--- src/rtl/controlador_led_pwm.sv ---
// rtl/controlador_led_pwm.sv - memory-mapped LED controller with global PWM brightness and per-LED blink gating.
// The blink mask, period register and blink FSM exist only when CONTROLADOR_LED_BLINK_EN is defined.
module controlador_led_pwm #(
  parameter int N_LEDS = 8,
  parameter int DATA_W = 16,
  parameter int PWM_W  = 8
) (
  input  logic              clk,
  input  logic              rst_n,
  input  logic [DATA_W-1:0] in,
  input  logic              we,
  input  logic [1:0]        addr,
  output logic [DATA_W-1:0] rdata,
  output logic [N_LEDS-1:0] Led
);

  localparam logic [1:0] ADDR_VALUE  = 2'd0;
  localparam logic [1:0] ADDR_MASK   = 2'd1;
  localparam logic [1:0] ADDR_DUTY   = 2'd2;
  localparam logic [1:0] ADDR_PERIOD = 2'd3;

  logic [N_LEDS-1:0] value_q;
  logic [PWM_W-1:0]  duty_q;
  logic [PWM_W-1:0]  pwm_cnt;
  logic              pwm_on;
  logic [N_LEDS-1:0] blink_gate;
  logic              unused_in;

  // Keeps bus bits that no register stores from being flagged as dead.
  assign unused_in = ^in;

  always_ff @(posedge clk) begin
    if (!rst_n) begin
      value_q <= '0;
      duty_q  <= '1;
    end else begin
      if (we && addr == ADDR_VALUE) value_q <= in[N_LEDS-1:0];
      if (we && addr == ADDR_DUTY)  duty_q  <= in[PWM_W-1:0];
    end
  end

  always_ff @(posedge clk) begin
    if (!rst_n) pwm_cnt <= '0;
    else        pwm_cnt <= pwm_cnt + PWM_W'(1);
  end

  // Full-scale duty bypasses the compare so the LED never drops out at the wrap.
  assign pwm_on = (duty_q == '1) || (pwm_cnt < duty_q);

`ifdef CONTROLADOR_LED_BLINK_EN
  typedef enum logic {BLK_OFF = 1'b0, BLK_ON = 1'b1} blk_state_t;

  blk_state_t        state, state_next;
  logic [N_LEDS-1:0] mask_q;
  logic [DATA_W-1:0] period_q;
  logic [DATA_W-1:0] blk_cnt, blk_cnt_next;
  logic              period_wr;
  logic              phase;

  assign period_wr = we && (addr == ADDR_PERIOD);

  always_ff @(posedge clk) begin
    if (!rst_n) begin
      mask_q   <= '0;
      period_q <= '1;
    end else begin
      if (we && addr == ADDR_MASK) mask_q <= in[N_LEDS-1:0];
      if (period_wr)               period_q <= in;
    end
  end

  always_ff @(posedge clk) begin
    if (!rst_n) begin
      state   <= BLK_ON;
      blk_cnt <= '0;
    end else begin
      state   <= state_next;
      blk_cnt <= blk_cnt_next;
    end
  end

  // A period write restarts the blink in the ON phase, overriding the terminal toggle.
  always_comb begin
    state_next   = state;
    blk_cnt_next = blk_cnt + DATA_W'(1);
    if (period_wr) begin
      state_next   = BLK_ON;
      blk_cnt_next = '0;
    end else if (blk_cnt == period_q) begin
      state_next   = (state == BLK_ON) ? BLK_OFF : BLK_ON;
      blk_cnt_next = '0;
    end
  end

  always_comb begin
    phase      = (state == BLK_ON);
    blink_gate = ~mask_q | {N_LEDS{phase}};
  end
`else
  assign blink_gate = '1;
`endif

  always_comb begin
    rdata = '0;
    case (addr)
      ADDR_VALUE:  rdata[N_LEDS-1:0] = value_q;
      ADDR_DUTY:   rdata[PWM_W-1:0]  = duty_q;
`ifdef CONTROLADOR_LED_BLINK_EN
      ADDR_MASK:   rdata[N_LEDS-1:0] = mask_q;
      ADDR_PERIOD: rdata             = period_q;
`endif
      default:     rdata = '0;
    endcase
  end

  always_ff @(posedge clk) begin
    if (!rst_n) Led <= '0;
    else        Led <= value_q & {N_LEDS{pwm_on}} & blink_gate;
  end

endmodule

--- config.mk ---
export PLATFORM = asap7
export DESIGN_NAME = controlador_led_pwm
export DESIGN_NICKNAME = d
export VERILOG_FILES = /design/src/rtl/controlador_led_pwm.sv
export SDC_FILE = /design/constraint.sdc
export NUM_CORES = 1
export LEC_CHECK = 0
export ABC_CLOCK_PERIOD_IN_PS = 395
export BUFFER_PORTS_ARGS = -buffer_cell BUFx2_ASAP7_75t_R
export CORE_ASPECT_RATIO = 0.9
export CORE_UTILIZATION = 25
export CORNER = WC
export DETAILED_ROUTE_END_ITERATION = 6
export GPL_TIMING_DRIVEN = 0
export HOLD_SLACK_MARGIN = 15.0
export PLACE_DENSITY = 0.49
export RECOVER_POWER = 100
export REMOVE_ABC_BUFFERS = 1
export SKIP_CTS_REPAIR_TIMING = 1
export SYNTH_ARGS = -nofsm -noshare
export SYNTH_HDL_FRONTEND = slang
export SYNTH_SLANG_ARGS = --single-unit
--- constraint.sdc ---
# times in ps, capacitances in fF
create_clock -name clk -period 395 [get_ports clk]
set_input_delay 19.75 -clock clk [delete_from_list [all_inputs] [get_ports clk]]
set_output_delay 19.75 -clock clk [all_outputs]
set_load 3 [all_outputs]
--- asap7_excerpts/config.mk ---
# Excerpt of asap7/config.mk
# A value set with ?= is a default, which the design's own settings replace.
export DONT_USE_CELLS          = *x1p*_ASAP7* *xp*_ASAP7*
export DONT_USE_CELLS          += SDF* ICG*
export IO_PLACER_H             ?= M4
export IO_PLACER_V             ?= M5
export MIN_ROUTING_LAYER       ?= M2
export MIN_CLK_ROUTING_LAYER   ?= M4
export MAX_ROUTING_LAYER       ?= M7
--- asap7_excerpts/tech.lef ---
# Excerpt of asap7/lef/asap7_tech_1x_201209.lef
LAYER M2
  TYPE ROUTING ;
  DIRECTION HORIZONTAL ;
  WIDTH 0.018 ;
  PITCH 0.045 0.036 ;
END M2
LAYER M3
  TYPE ROUTING ;
  DIRECTION VERTICAL ;
  PITCH 0.036 ;
  WIDTH 0.018 ;
END M3
LAYER M4
  TYPE ROUTING ;
  DIRECTION HORIZONTAL ;
  PITCH 0.048 ;
  WIDTH 0.024 ;
END M4
LAYER M5
  TYPE ROUTING ;
  DIRECTION VERTICAL ;
  PITCH 0.048 ;
  WIDTH 0.024 ;
END M5
LAYER M6
  TYPE ROUTING ;
  DIRECTION HORIZONTAL ;
  PITCH 0.064 ;
  WIDTH 0.032 ;
END M6
LAYER M7
  TYPE ROUTING ;
  DIRECTION VERTICAL ;
  PITCH 0.064 ;
  WIDTH 0.032 ;
  TYPE ROUTING ;
  DIRECTION VERTICAL ;
END M7
# Excerpt of asap7/lef/asap7sc7p5t_28_R_1x_220121a.lef
SITE asap7sc7p5t
  CLASS CORE ;
  SIZE 0.054 BY 0.270 ;
END asap7sc7p5t
--- asap7_excerpts/setRC.tcl ---
# Excerpt of asap7/setRC.tcl
# kohm/um and fF/um, for estimates until the routed wires are extracted.
set_layer_rc -layer M2 -resistance 4.62311E-02 -capacitance 1.84542E-01
set_layer_rc -layer M3 -resistance 3.63251E-02 -capacitance 1.53955E-01
set_layer_rc -layer M4 -resistance 2.03083E-02 -capacitance 1.89434E-01
set_layer_rc -layer M5 -resistance 1.93005E-02 -capacitance 1.71593E-01
set_layer_rc -layer M6 -resistance 1.18619E-02 -capacitance 1.76146E-01
set_layer_rc -layer M7 -resistance 1.25311E-02 -capacitance 1.47030E-01
set_wire_rc -signal -resistance 3.23151E-02 -capacitance 1.73323E-01
set_wire_rc -clock -resistance 5.13971E-02 -capacitance 1.44549E-01
--- asap7_excerpts/cells.lib ---
/* An excerpt, not the whole library; the values are those that the flow read. It holds, for a
   selection of cell families, the type with the most total area after synthesis (run 1). Some cells
   of the worst setup path after layout (run 1) are included. Some of that path's arcs have their
   delay table, with only the index points near the path's slews and loads. Where several tables fit
   an arc's edges, the slowest sets its delay; tables that set no delay on this path are left out.
   All files have the units and conditions of the first. Other cells, attributes and tables are
   omitted. */
/* asap7/lib/NLDM/asap7sc7p5t_INVBUF_RVT_SS_nldm_220122.lib.gz */
library (asap7sc7p5t_INVBUF_RVT_SS_nldm_211120) {
  delay_model : table_lookup;
  capacitive_load_unit (1,ff);
  leakage_power_unit : "1pW";
  time_unit : "1ps";
  voltage_unit : "1V";
  nom_temperature : 100;
  nom_voltage : 0.63;
  operating_conditions (PVT_0P63V_100C) {
    process : 1;
    temperature : 100;
    voltage : 0.63;
  }
  cell (BUFx2_ASAP7_75t_R) {
    area : 0.0729;
    leakage_power () {
      value : 1885.9;
    }
    pin (Y) {
      direction : output;
      function : "A";
      max_capacitance : 92.16;
    }
    pin (A) {
      direction : input;
      capacitance : 0.5065;
    }
  }
  cell (INVx1_ASAP7_75t_R) {
    area : 0.04374;
    leakage_power () {
      value : 707.158;
    }
    pin (Y) {
      direction : output;
      function : "!A";
      max_capacitance : 46.08;
    }
    pin (A) {
      direction : input;
      capacitance : 0.578766;
    }
  }
}
/* asap7/lib/NLDM/asap7sc7p5t_OA_RVT_SS_nldm_211120.lib.gz */
library (asap7sc7p5t_OA_RVT_SS_nldm_211120) {
  lu_table_template (delay_template_7x7_x1) {
    variable_1 : input_net_transition;
    variable_2 : total_output_net_capacitance;
  }
  cell (OA211x2_ASAP7_75t_R) {
    area : 0.11664;
    leakage_power () {
      value : 2244.72;
    }
    pin (Y) {
      direction : output;
      function : "(A1 * B * C) + (A2 * B * C)";
      max_capacitance : 92.16;
    }
    pin (A1) {
      direction : input;
      capacitance : 0.452518;
    }
    pin (A2) {
      direction : input;
      capacitance : 0.481403;
    }
    pin (B) {
      direction : input;
      capacitance : 0.364942;
    }
    pin (C) {
      direction : input;
      capacitance : 0.375156;
    }
  }
  cell (OAI21x1_ASAP7_75t_R) {
    area : 0.11664;
    pin (Y) {
      direction : output;
      function : "(!A1 * !A2) + (!B)";
      max_capacitance : 46.08;
      timing () {
        related_pin : "B";
        timing_sense : negative_unate;
        timing_type : combinational;
        when : "(!A1 * A2)";
        cell_rise (delay_template_7x7_x1) {
          index_1 ("5, 10, 20");
          index_2 ("5.76, 11.52, 23.04");
          values ( \
            "24.8415, 43.4322, 80.3532", \
            "26.6699, 45.2691, 82.1106", \
            "30.3401, 48.9148, 85.7386" \
          );
        }
      }
    }
    pin (A1) {
      direction : input;
      capacitance : 1.02824;
    }
    pin (A2) {
      direction : input;
      capacitance : 0.874367;
    }
    pin (B) {
      direction : input;
      capacitance : 1.16756;
    }
  }
}
/* asap7/lib/NLDM/asap7sc7p5t_SEQ_RVT_SS_nldm_220123.lib */
library (asap7sc7p5t_SEQ_RVT_SS_nldm_220123) {
  lu_table_template (delay_template_7x7) {
    variable_1 : input_net_transition;
    variable_2 : total_output_net_capacitance;
  }
  cell (DFFHQNx1_ASAP7_75t_R) {
    area : 0.2916;
    leakage_power () {
      value : 3148.24;
    }
    pin (QN) {
      direction : output;
      function : "IQN";
      max_capacitance : 46.08;
      timing () {
        related_pin : "CLK";
        timing_sense : non_unate;
        timing_type : rising_edge;
        cell_fall (delay_template_7x7) {
          index_1 ("20, 40, 80");
          index_2 ("1.44, 2.88, 5.76");
          values ( \
            "82.6789, 95.7604, 114.813", \
            "89.5065, 102.591, 121.647", \
            "100.137, 113.216, 132.27" \
          );
        }
      }
    }
    pin (CLK) {
      direction : input;
      capacitance : 0.446638;
    }
    pin (D) {
      direction : input;
      capacitance : 0.524726;
    }
    ff (IQN,IQNN) {
      clocked_on : "CLK";
      next_state : "!D";
    }
  }
}
/* asap7/lib/NLDM/asap7sc7p5t_SIMPLE_RVT_SS_nldm_211120.lib.gz */
library (asap7sc7p5t_SIMPLE_RVT_SS_nldm_211120) {
  lu_table_template (delay_template_7x7_x1) {
    variable_1 : input_net_transition;
    variable_2 : total_output_net_capacitance;
  }
  cell (AND4x2_ASAP7_75t_R) {
    area : 0.11664;
    pin (Y) {
      direction : output;
      function : "(A * B * C * D)";
      max_capacitance : 92.16;
      timing () {
        related_pin : "A";
        timing_sense : positive_unate;
        timing_type : combinational;
        cell_rise (delay_template_7x7_x1) {
          index_1 ("40, 80, 160");
          index_2 ("1.44, 2.88");
          values ( \
            "57.2098, 64.5856", \
            "68.5383, 75.9417", \
            "85.4302, 93.1015" \
          );
        }
      }
      timing () {
        related_pin : "B";
        timing_sense : positive_unate;
        timing_type : combinational;
        cell_fall (delay_template_7x7_x1) {
          index_1 ("20, 40");
          index_2 ("1.44, 2.88, 5.76");
          values ( \
            "30.8959, 35.3208, 43.0195", \
            "37.7258, 42.1994, 49.9245" \
          );
        }
      }
    }
    pin (A) {
      direction : input;
      capacitance : 0.551918;
    }
    pin (B) {
      direction : input;
      capacitance : 0.510145;
    }
    pin (C) {
      direction : input;
      capacitance : 0.506516;
    }
    pin (D) {
      direction : input;
      capacitance : 0.524189;
    }
  }
  cell (NAND2x1_ASAP7_75t_R) {
    area : 0.08748;
    leakage_power () {
      value : 1019.9;
    }
    pin (Y) {
      direction : output;
      function : "(!A) + (!B)";
      max_capacitance : 46.08;
    }
    pin (A) {
      direction : input;
      capacitance : 0.924899;
    }
    pin (B) {
      direction : input;
      capacitance : 0.924444;
    }
  }
  cell (OR4x1_ASAP7_75t_R) {
    area : 0.10206;
    pin (Y) {
      direction : output;
      function : "(A) + (B) + (C) + (D)";
      max_capacitance : 46.08;
      timing () {
        related_pin : "B";
        timing_sense : positive_unate;
        timing_type : combinational;
        cell_fall (delay_template_7x7_x1) {
          index_1 ("20, 40, 80");
          index_2 ("0.72, 1.44, 2.88");
          values ( \
            "56.2461, 62.5703, 72.6589", \
            "60.2463, 66.5584, 76.6712", \
            "68.0551, 74.5163, 84.7357" \
          );
        }
      }
    }
    pin (A) {
      direction : input;
      capacitance : 0.553988;
    }
    pin (B) {
      direction : input;
      capacitance : 0.50988;
    }
    pin (C) {
      direction : input;
      capacitance : 0.505853;
    }
    pin (D) {
      direction : input;
      capacitance : 0.524946;
    }
  }
  cell (OR5x1_ASAP7_75t_R) {
    area : 0.11664;
    pin (Y) {
      direction : output;
      function : "(A) + (B) + (C) + (D) + (E)";
      max_capacitance : 46.08;
      timing () {
        related_pin : "B";
        timing_sense : positive_unate;
        timing_type : combinational;
        cell_fall (delay_template_7x7_x1) {
          index_1 ("20, 40");
          index_2 ("0.72, 1.44");
          values ( \
            "66.0854, 73.1558", \
            "69.7528, 76.8357" \
          );
        }
      }
    }
    pin (A) {
      direction : input;
      capacitance : 0.483058;
    }
    pin (B) {
      direction : input;
      capacitance : 0.434739;
    }
    pin (C) {
      direction : input;
      capacitance : 0.433194;
    }
    pin (D) {
      direction : input;
      capacitance : 0.434474;
    }
    pin (E) {
      direction : input;
      capacitance : 0.47167;
    }
  }
}
# The excerpt's cells in the synthesized netlist (run 1)
synth_cell_usage:
  columns: ["cell", "n", "total_area_um2"]
  rows:
  - ["DFFHQNx1", 32, 9.331]
  - ["NAND2x1", 28, 2.449]
  - ["OA211x2", 19, 2.216]
  - ["BUFx2", 28, 2.041]
  - ["INVx1", 29, 1.268]
  - ["AND4x2", 9, 1.050]
  - ["OAI21x1", 2, 0.233]
  - ["OR4x1", 2, 0.204]
  - ["OR5x1", 1, 0.117]
  - ["types not in the excerpt (16)", 49, 4.855]
  - ["all cells", 199, 23.765]

# Cell delays on the worst setup path of the routed design (run 1)
# Extracted parasitics: loads include the wires, and delays are computed at the effective capacitance, not at the whole load.
layout_path_start:
  path_type: "register to register"
  launch_clk_at_ps: 75.4
layout_arcs:
  columns: ["cell", "pins", "edges", "input_wire_delay_ps", "input_transition_ps", "output_load_fF", "arc_delay_ps"]
  rows:
  - ["DFFHQNx1", "CLK->QN", "rise->fall", 0.0, 51.0, 4.41, 115.4]
  - ["OR4x1", "B->Y", "fall->fall", 0.8, 72.4, 0.56, 65.1]
  - ["OR5x1", "B->Y", "fall->fall", 0.0, 21.3, 0.63, 65.5]
  - ["AND4x2", "B->Y", "fall->fall", 0.1, 24.8, 1.38, 32.3]
  - ["OAI21x1", "B->Y", "fall->rise", 0.1, 13.7, 6.05, 28.6]
  - ["AND4x2", "A->Y", "rise->rise", 0.6, 101.3, 0.59, 68.6]
layout_capture:
  arrival_ps: 452.6
  required_time_ps: 446.5
  setup_slack_ps: -6.1

==> impl_metrics.py, run 1 <==
metrics = {
    "floorplanning": {
        "initial_core_util": 0.261,
        "core_area_um2": 90.9,
        "rows": 33,
        "dieArea_um2": 138,
        "dieHeight_um": 11.2,
        "ios": 45,
        "die_w_um": 12.3,
    },
    "route": {
        "drtPass1Iterations": 3,
        "drtAntennaViolNets": 0,
        "post-route-drc-count": 0,
        "wl_um": 438,
        "vias": 1613,
        "drtIter0Drc": 23,
        "wire_per_inst_um": 1.49,
        "vias_per_cell": 5.49,
    },
    "cells_and_area": {
        "area_growth_syn_to_layout_pct": 16.4,
        "layout.nets": 248,
        "fin_cells": 294,
        "layout-drive-gt1-share": 0.412,
        "n_antenna_cell": 0,
    },
    "sta": {
        "period_share": 1.02,
        "rsz0062_at_grt": "yes",
        "max_freq_mhz": 2490,
        "fin_setup_tns_ps": -11.1,
        "worst_slack_ps": -6.13,
        "skew_ps": 8.74,
        "period_minus_slack_ps": 401,
        "tightest_slew_ps": 225,
        "finalSetupViolCount": 2,
        "slew_viol_final": 0,
        "max_slew_margin": 0.298,
        "hold_violations": 0,
    },
    "power_and_ir_drop": {
        "clkPwrFrac": 0.310,
        "ir_drop_v": 0.00165,
        "power_density_mw_per_mm2": 5480,
        "p_leak_nw": 333,
        "power.switching_w": 0.0000402,
        "p_sw_frac": 0.265,
        "pwr-share-comb": 0.153,
        "p_seq_frac": 0.537,
        "p_total_w": 0.000152,
        "p_int_w": 0.000111,
    },
    "place": {
        "gp_congestion": 0.516,
        "io_buffers": 28,
        "dp.cells": 267,
        "dpl.hpwl_um": 305,
    },
    "hold_path": {
        "holdPathStages": 5,
        "hold_path_class": "input pin to flip-flop",
    },
    "logic_synthesis": {
        "synth_cell_types": 25,
        "syn_inst": 199,
        "yosysWarnings": 1,
        "postSynthAreaPerCell_um2": 0.119,
        "syn-cell-area_um2": 23.8,
        "ys_ff_latch": 32,
        "ys_seq_area_frac": 0.393,
    },
    "setup_path": {
        "worstRegToRegCells": 5,
        "cp.arrival_ps": 453,
        "worstPathCellList": "OR4x1, OR5x1, AND4x2, OAI21x1, AND4x2",
        "cpPeakStageDelay_ps": 115,
        "r2r_setup_slack_ps": -6,
        "crit_slowest_cell": "DFFHQNx1",
        "crit_path_frequent_cell": "AND4x2",
        "worstSetupPathType": "flip-flop to flip-flop",
        "crit_path_end_kind": "flip-flop",
        "worst_ep_required_time_ps": 447,
        "critPathMaxFanout": 8,
        "critPathLaunchType": "flip-flop",
    },
    "cts": {
        "clk_path_buf_depth": 2,
        "clk_pin_slew_worst_paths_ps": 51,
        "cts_tree": "done",
        "insertion_delay_ps": 76,
        "numCtsBuffers": 5,
        "root_buffer": "BUFx2",
        "clock_sinks": 32,
        "htreeDepth": 2,
    },
    "global_route": {
        "grt_max_degree": 33,
        "grt_pass1_wl_um": 690,
        "track_usage": 0.0385,
        "grt_overflow": 0,
        "grt_pass1_vias": 1514,
    },
    "flow_run": {
        "drv_cap": 0,
    },
    "outcome": {
        "status": "finished with violations",
        "violations": "setup timing",
    },
}
[stage by stage]
stage / area, um^2 / setup slack, ps / hold WS [ps] / util
after detailed placement: 25.6 / -1.95 / 77.6 / 0.281
after global routing: 27.7 / -18.3 / 15.2 / 0.304
final: 27.7 / -6.13 / 16.5 / 0.304
after CTS: 26.3 / -12.1 / -14.5 / 0.289
after global placement: 25.6 / -4.38 / 77.5 / 0.281
after floorplan: 21.6 / 21.8 / 13.0 / -
[worst paths after layout]
kind                           start                endpoint
max           duty_q[3]$_SDFFE_PN1P_       Led[7]$_SDFF_PN0_
min                            in[4]  duty_q[4]$_SDFFE_PN1P_
max reg2reg   duty_q[3]$_SDFFE_PN1P_       Led[7]$_SDFF_PN0_
min reg2reg  value_q[5]$_SDFFE_PN0P_       Led[5]$_SDFF_PN0_
[cells in the mapped netlist]
cell type,instances,share of area
OAI21x1,2,0.0098
OR3x1,4,0.015
AOI211x1,1,0.0074
NOR2x1,8,0.029
AND2x2,4,0.015
TIELOx1,1,0.0018
AO22x1,2,0.011
AOI22x1,1,0.0061
MAJx2,1,0.0055
XNOR2x1,1,0.0074
AO21x1,9,0.033
BUFx2,28,0.086
OA211x2,19,0.093
BUFx3,5,0.018
OR2x2,3,0.011
INVx1,29,0.053
OR4x1,2,0.0086
AND3x1,5,0.018
DFFHQNx1,32,0.39
AOI21x1,1,0.0049
AND4x2,9,0.044
OR5x1,1,0.0049
XNOR2x2,2,0.013
NAND2x1,28,0.10
XOR2x2,1,0.0067
[routing by layer]
| layer | vias up | GRT usage | routed length, um |
|---|---|---|---|
| M1 | 672 | - | - |
| M4 | 25 | 0.0174 | 32 |
| M6 | 0 | 0 | 0 |
| M5 | 0 | 0.0104 | 15 |
| M3 | 75 | 0.0660 | 181 |
| M7 | - | 0 | 0 |
| M2 | 841 | 0.0951 | 209 |
[placed cells by master (no fill, tap or decap), drive strengths merged, types with 4 or more instances in the layout]
cell type,synthesis,final
DFFHQN,32,32
OA211,19,19
AND3,5,5
NOR2,8,8
NAND2,28,28
AND2,4,4
AND4,9,9
BUF,33,54
TIELO,1,8
AO21,9,9
INV,29,30
OR3,4,4
[state kept, by name, summed over array words and instances, names as in the netlist]
register,count
value_q,8
Led,8
duty_q,8
pwm_cnt,8
[critical path: cells and delay by family, from the launching register on]
| family | cells | cell delay (ps) |
|---|---|---|
| simple gates | 4 | 232 |
| flops | 1 | 115 |
| compound gates | 1 | 29 |
[cell families after synthesis]
kind of cell,share of synthesized area
simple gates,0.249
flops,0.393
buf+inv,0.158
compound gates,0.166
other cells,0.00184
fa+ha+maj,0.00552
xor+xnor,0.0276
[power by group through the flow]
stage	logic (W)	registers, W	clock network [W]
after floorplan	0.0000140	0.0000843	0
after global placement	0.0000211	0.0000848	0
after detailed placement	0.0000211	0.0000848	0
after CTS	0.0000211	0.0000816	0.0000481
after global routing	0.0000245	0.0000816	0.0000504
final	0.0000232	0.0000814	0.0000470
[final cells by class]
type / count / area [um^2]
fill: 472 / 63.3
tap: 66 / 1.92
clock buffer: 7 / 0.642
tie: 8 / 0.350
sequential: 32 / 9.33
multi-input combinational: 104 / 10.6
clock inverter: 1 / 0.0729
inverter: 29 / 1.27
timing repair buffer: 47 / 3.43
Power figures use the tool's default switching activity.
==> run 2: changes to the inputs <==
Settings changed: SKIP_CTS_REPAIR_TIMING 1 to default.
==> run 2 against run 1 <==
  * The run now ends clean
  * First-iteration DRC count rose by 4.3%
  * Sequential share of layout area fell by 0.089 points
  * Clock skew fell by 0.12 ps
  * Setup slack improved by 16 ps
  * Worst hold slack improved by 0.44 ps
  * Clock power barely moved
  * Die area did not move
  * Final cell count rose by 0.34%
  * Sequential cell count did not move
  * Critical endpoint unchanged
==> impl_metrics.py, run 2 (synthesis gave the netlist of run 1 again) <==
metrics = {
    "outcome": {
        "status": "finished clean",
    },
    "cts": {
        "clock_sinks": 32,
        "root_buffer": "BUFx2",
        "post_cts_resized": 0,
        "insertion_delay_ps": 76,
        "htreeDepth": 2,
        "clk_path_buf_depth": 2,
        "numCtsBuffers": 5,
        "clk_pin_slew_worst_paths_ps": 47,
        "cts_tree": "done",
    },
    "hold_path": {
        "hp-start": "in[6]",
        "holdPathStages": 5,
        "hold_path_class": "input pin to flip-flop",
        "whs_endpoint": "duty_q[6]$_SDFFE_PN1P_",
    },
    "setup_path": {
        "crit_path_end_kind": "flip-flop",
        "worstRegToRegCells": 5,
        "r2r_setup_slack_ps": 10,
        "worstSetupPathType": "flip-flop to flip-flop",
        "critPathMaxFanout": 8,
        "r2r-start": "duty_q[6]$_SDFFE_PN1P_",
        "critPathLaunchType": "flip-flop",
        "regToRegEndpoint": "Led[7]$_SDFF_PN0_",
        "cp.arrival_ps": 438,
        "worst_ep_required_time_ps": 447,
    },
    "sta": {
        "finalSetupViolCount": 0,
        "period_minus_slack_ps": 385,
        "tightest_slew_ps": 224,
        "skew_ps": 8.62,
        "max_freq_mhz": 2590,
        "holdWs_ps": 16.9,
        "rsz0062_at_grt": "yes",
        "worst_slack_ps": 9.57,
        "max_slew_margin": 0.300,
        "fin_setup_tns_ps": 0,
        "period_share": 0.976,
        "hold_violations": 0,
        "slew_viol_final": 0,
    },
    "cells_and_area": {
        "regArea_um2": 9.33,
        "layout-drive-gt1-share": 0.415,
        "final_common_cell": "BUFx2",
        "n_antenna_cell": 0,
        "multi_input_area_um2": 10.6,
        "fin_cells": 295,
        "layout.nets": 249,
        "area_growth_syn_to_layout_pct": 16.7,
        "design_area_um2": 27.7,
        "fill_cells": 471,
        "most-common-layout-cells": "BUFx2 (54), DFFHQNx1 (32), INVx1 (29)",
    },
    "power_and_ir_drop": {
        "p_leak_nw": 334,
        "power_density_mw_per_mm2": 5480,
        "ir_drop_v": 0.00166,
    },
    "global_route": {
        "track_usage": 0.0399,
        "grt_pass1_vias": 1583,
        "grt_max_degree": 33,
        "grt_overflow": 0,
        "grt_pass1_wl_um": 717,
    },
    "place": {
        "post-place-ws_ps": -1.95,
        "io_buffers": 28,
        "dpl.hpwl_um": 305,
        "gp_congestion": 0.516,
        "placed_cell_area_um2": 25.6,
        "dp.cells": 267,
    },
    "floorplanning": {
        "core_area_um2": 90.9,
        "die_w_um": 12.3,
        "ios": 45,
        "initial_core_util": 0.261,
        "rows": 33,
        "dieArea_um2": 138,
        "dieHeight_um": 11.2,
    },
    "route": {
        "drtPass1Iterations": 2,
        "wire_per_inst_um": 1.50,
        "vias": 1620,
        "vias_per_cell": 5.49,
        "drtAntennaViolNets": 0,
        "wl_um": 443,
        "drtIter0Drc": 24,
        "post-route-drc-count": 0,
    },
    "flow_run": {
        "drv_cap": 0,
    },
}
==> run 2: cell count changes in the layout (fill, tap and decap cells not counted), sizes merged <==
cell and delta:
BUF +1
==> run 2: through the flow <==
step	utilization	power [W]
6_report	0.305	0.000152
5_1_grt	0.305	0.000157
4_1_cts	0.303	0.000153
3_5_place_dp	0.281	0.000106
3_3_place_gp	0.281	0.000106
2_1_floorplan	-	0.0000983
==> run 2: per-layer routing <==
layer | GRT usage | routed length, um | part of all wire | vias to the layer above
M5 | 0.00886 | 14 | 0.032 | 0
M1 | - | - | - | 674
M4 | 0.0168 | 28 | 0.063 | 25
M7 | 0 | 0 | 0 | -
M3 | 0.0708 | 187 | 0.42 | 61
M2 | 0.0985 | 212 | 0.48 | 860
M6 | 0 | 0 | 0 | 0
==> run 2: layout make-up <==
class                      count  share of cell area
multi-input combinational    104               0.384
sequential                    32               0.336
tie                            8              0.0126
tap                           66              0.0694
inverter                      29              0.0457
timing repair buffer          48               0.126
clock buffer                   7              0.0231
clock inverter                 1             0.00263
==> run 2: critical path: stages (launching register included) <==
cell and delay, ps:
DFFHQNx1 105, OR4x1 62, OR5x1 65, AND4x2 32, OAI21x1 29, AND4x2 69
==> run 2: worst max-delay path by stage <==
stage	startpoint	to	depth (start not counted)
detailed placement	duty_q[4]$_SDFFE_PN1P_	Led[7]$_SDFF_PN0_	5
global route	duty_q[6]$_SDFFE_PN1P_	Led[7]$_SDFF_PN0_	5
CTS	duty_q[6]$_SDFFE_PN1P_	Led[7]$_SDFF_PN0_	5
global placement	duty_q[4]$_SDFFE_PN1P_	Led[1]$_SDFF_PN0_	5
finish	duty_q[6]$_SDFFE_PN1P_	Led[7]$_SDFF_PN0_	5
floorplan	duty_q[4]$_SDFFE_PN1P_	Led[0]$_SDFF_PN0_	5
==> run 2: report_power, final <==
part / internal, W / leakage, nW / total (W) / switching, W
registers: 0.0000786 / 89.7 / 0.0000812 / 0.00000251
clock network: 0.0000212 / 11.0 / 0.0000471 / 0.0000260
logic: 0.0000114 / 234 / 0.0000236 / 0.0000119
total: 0.000111 / 334 / 0.000152 / 0.0000404
==> run 2: repair_timing <==
action / in CTS / in global routing
pin swaps: 0 / 3
hold buffers: 12 / 1
hold endpoints to repair: 16 / 1
setup buffers: 5 / 2
endpoints found under the setup margin: 8 / 8
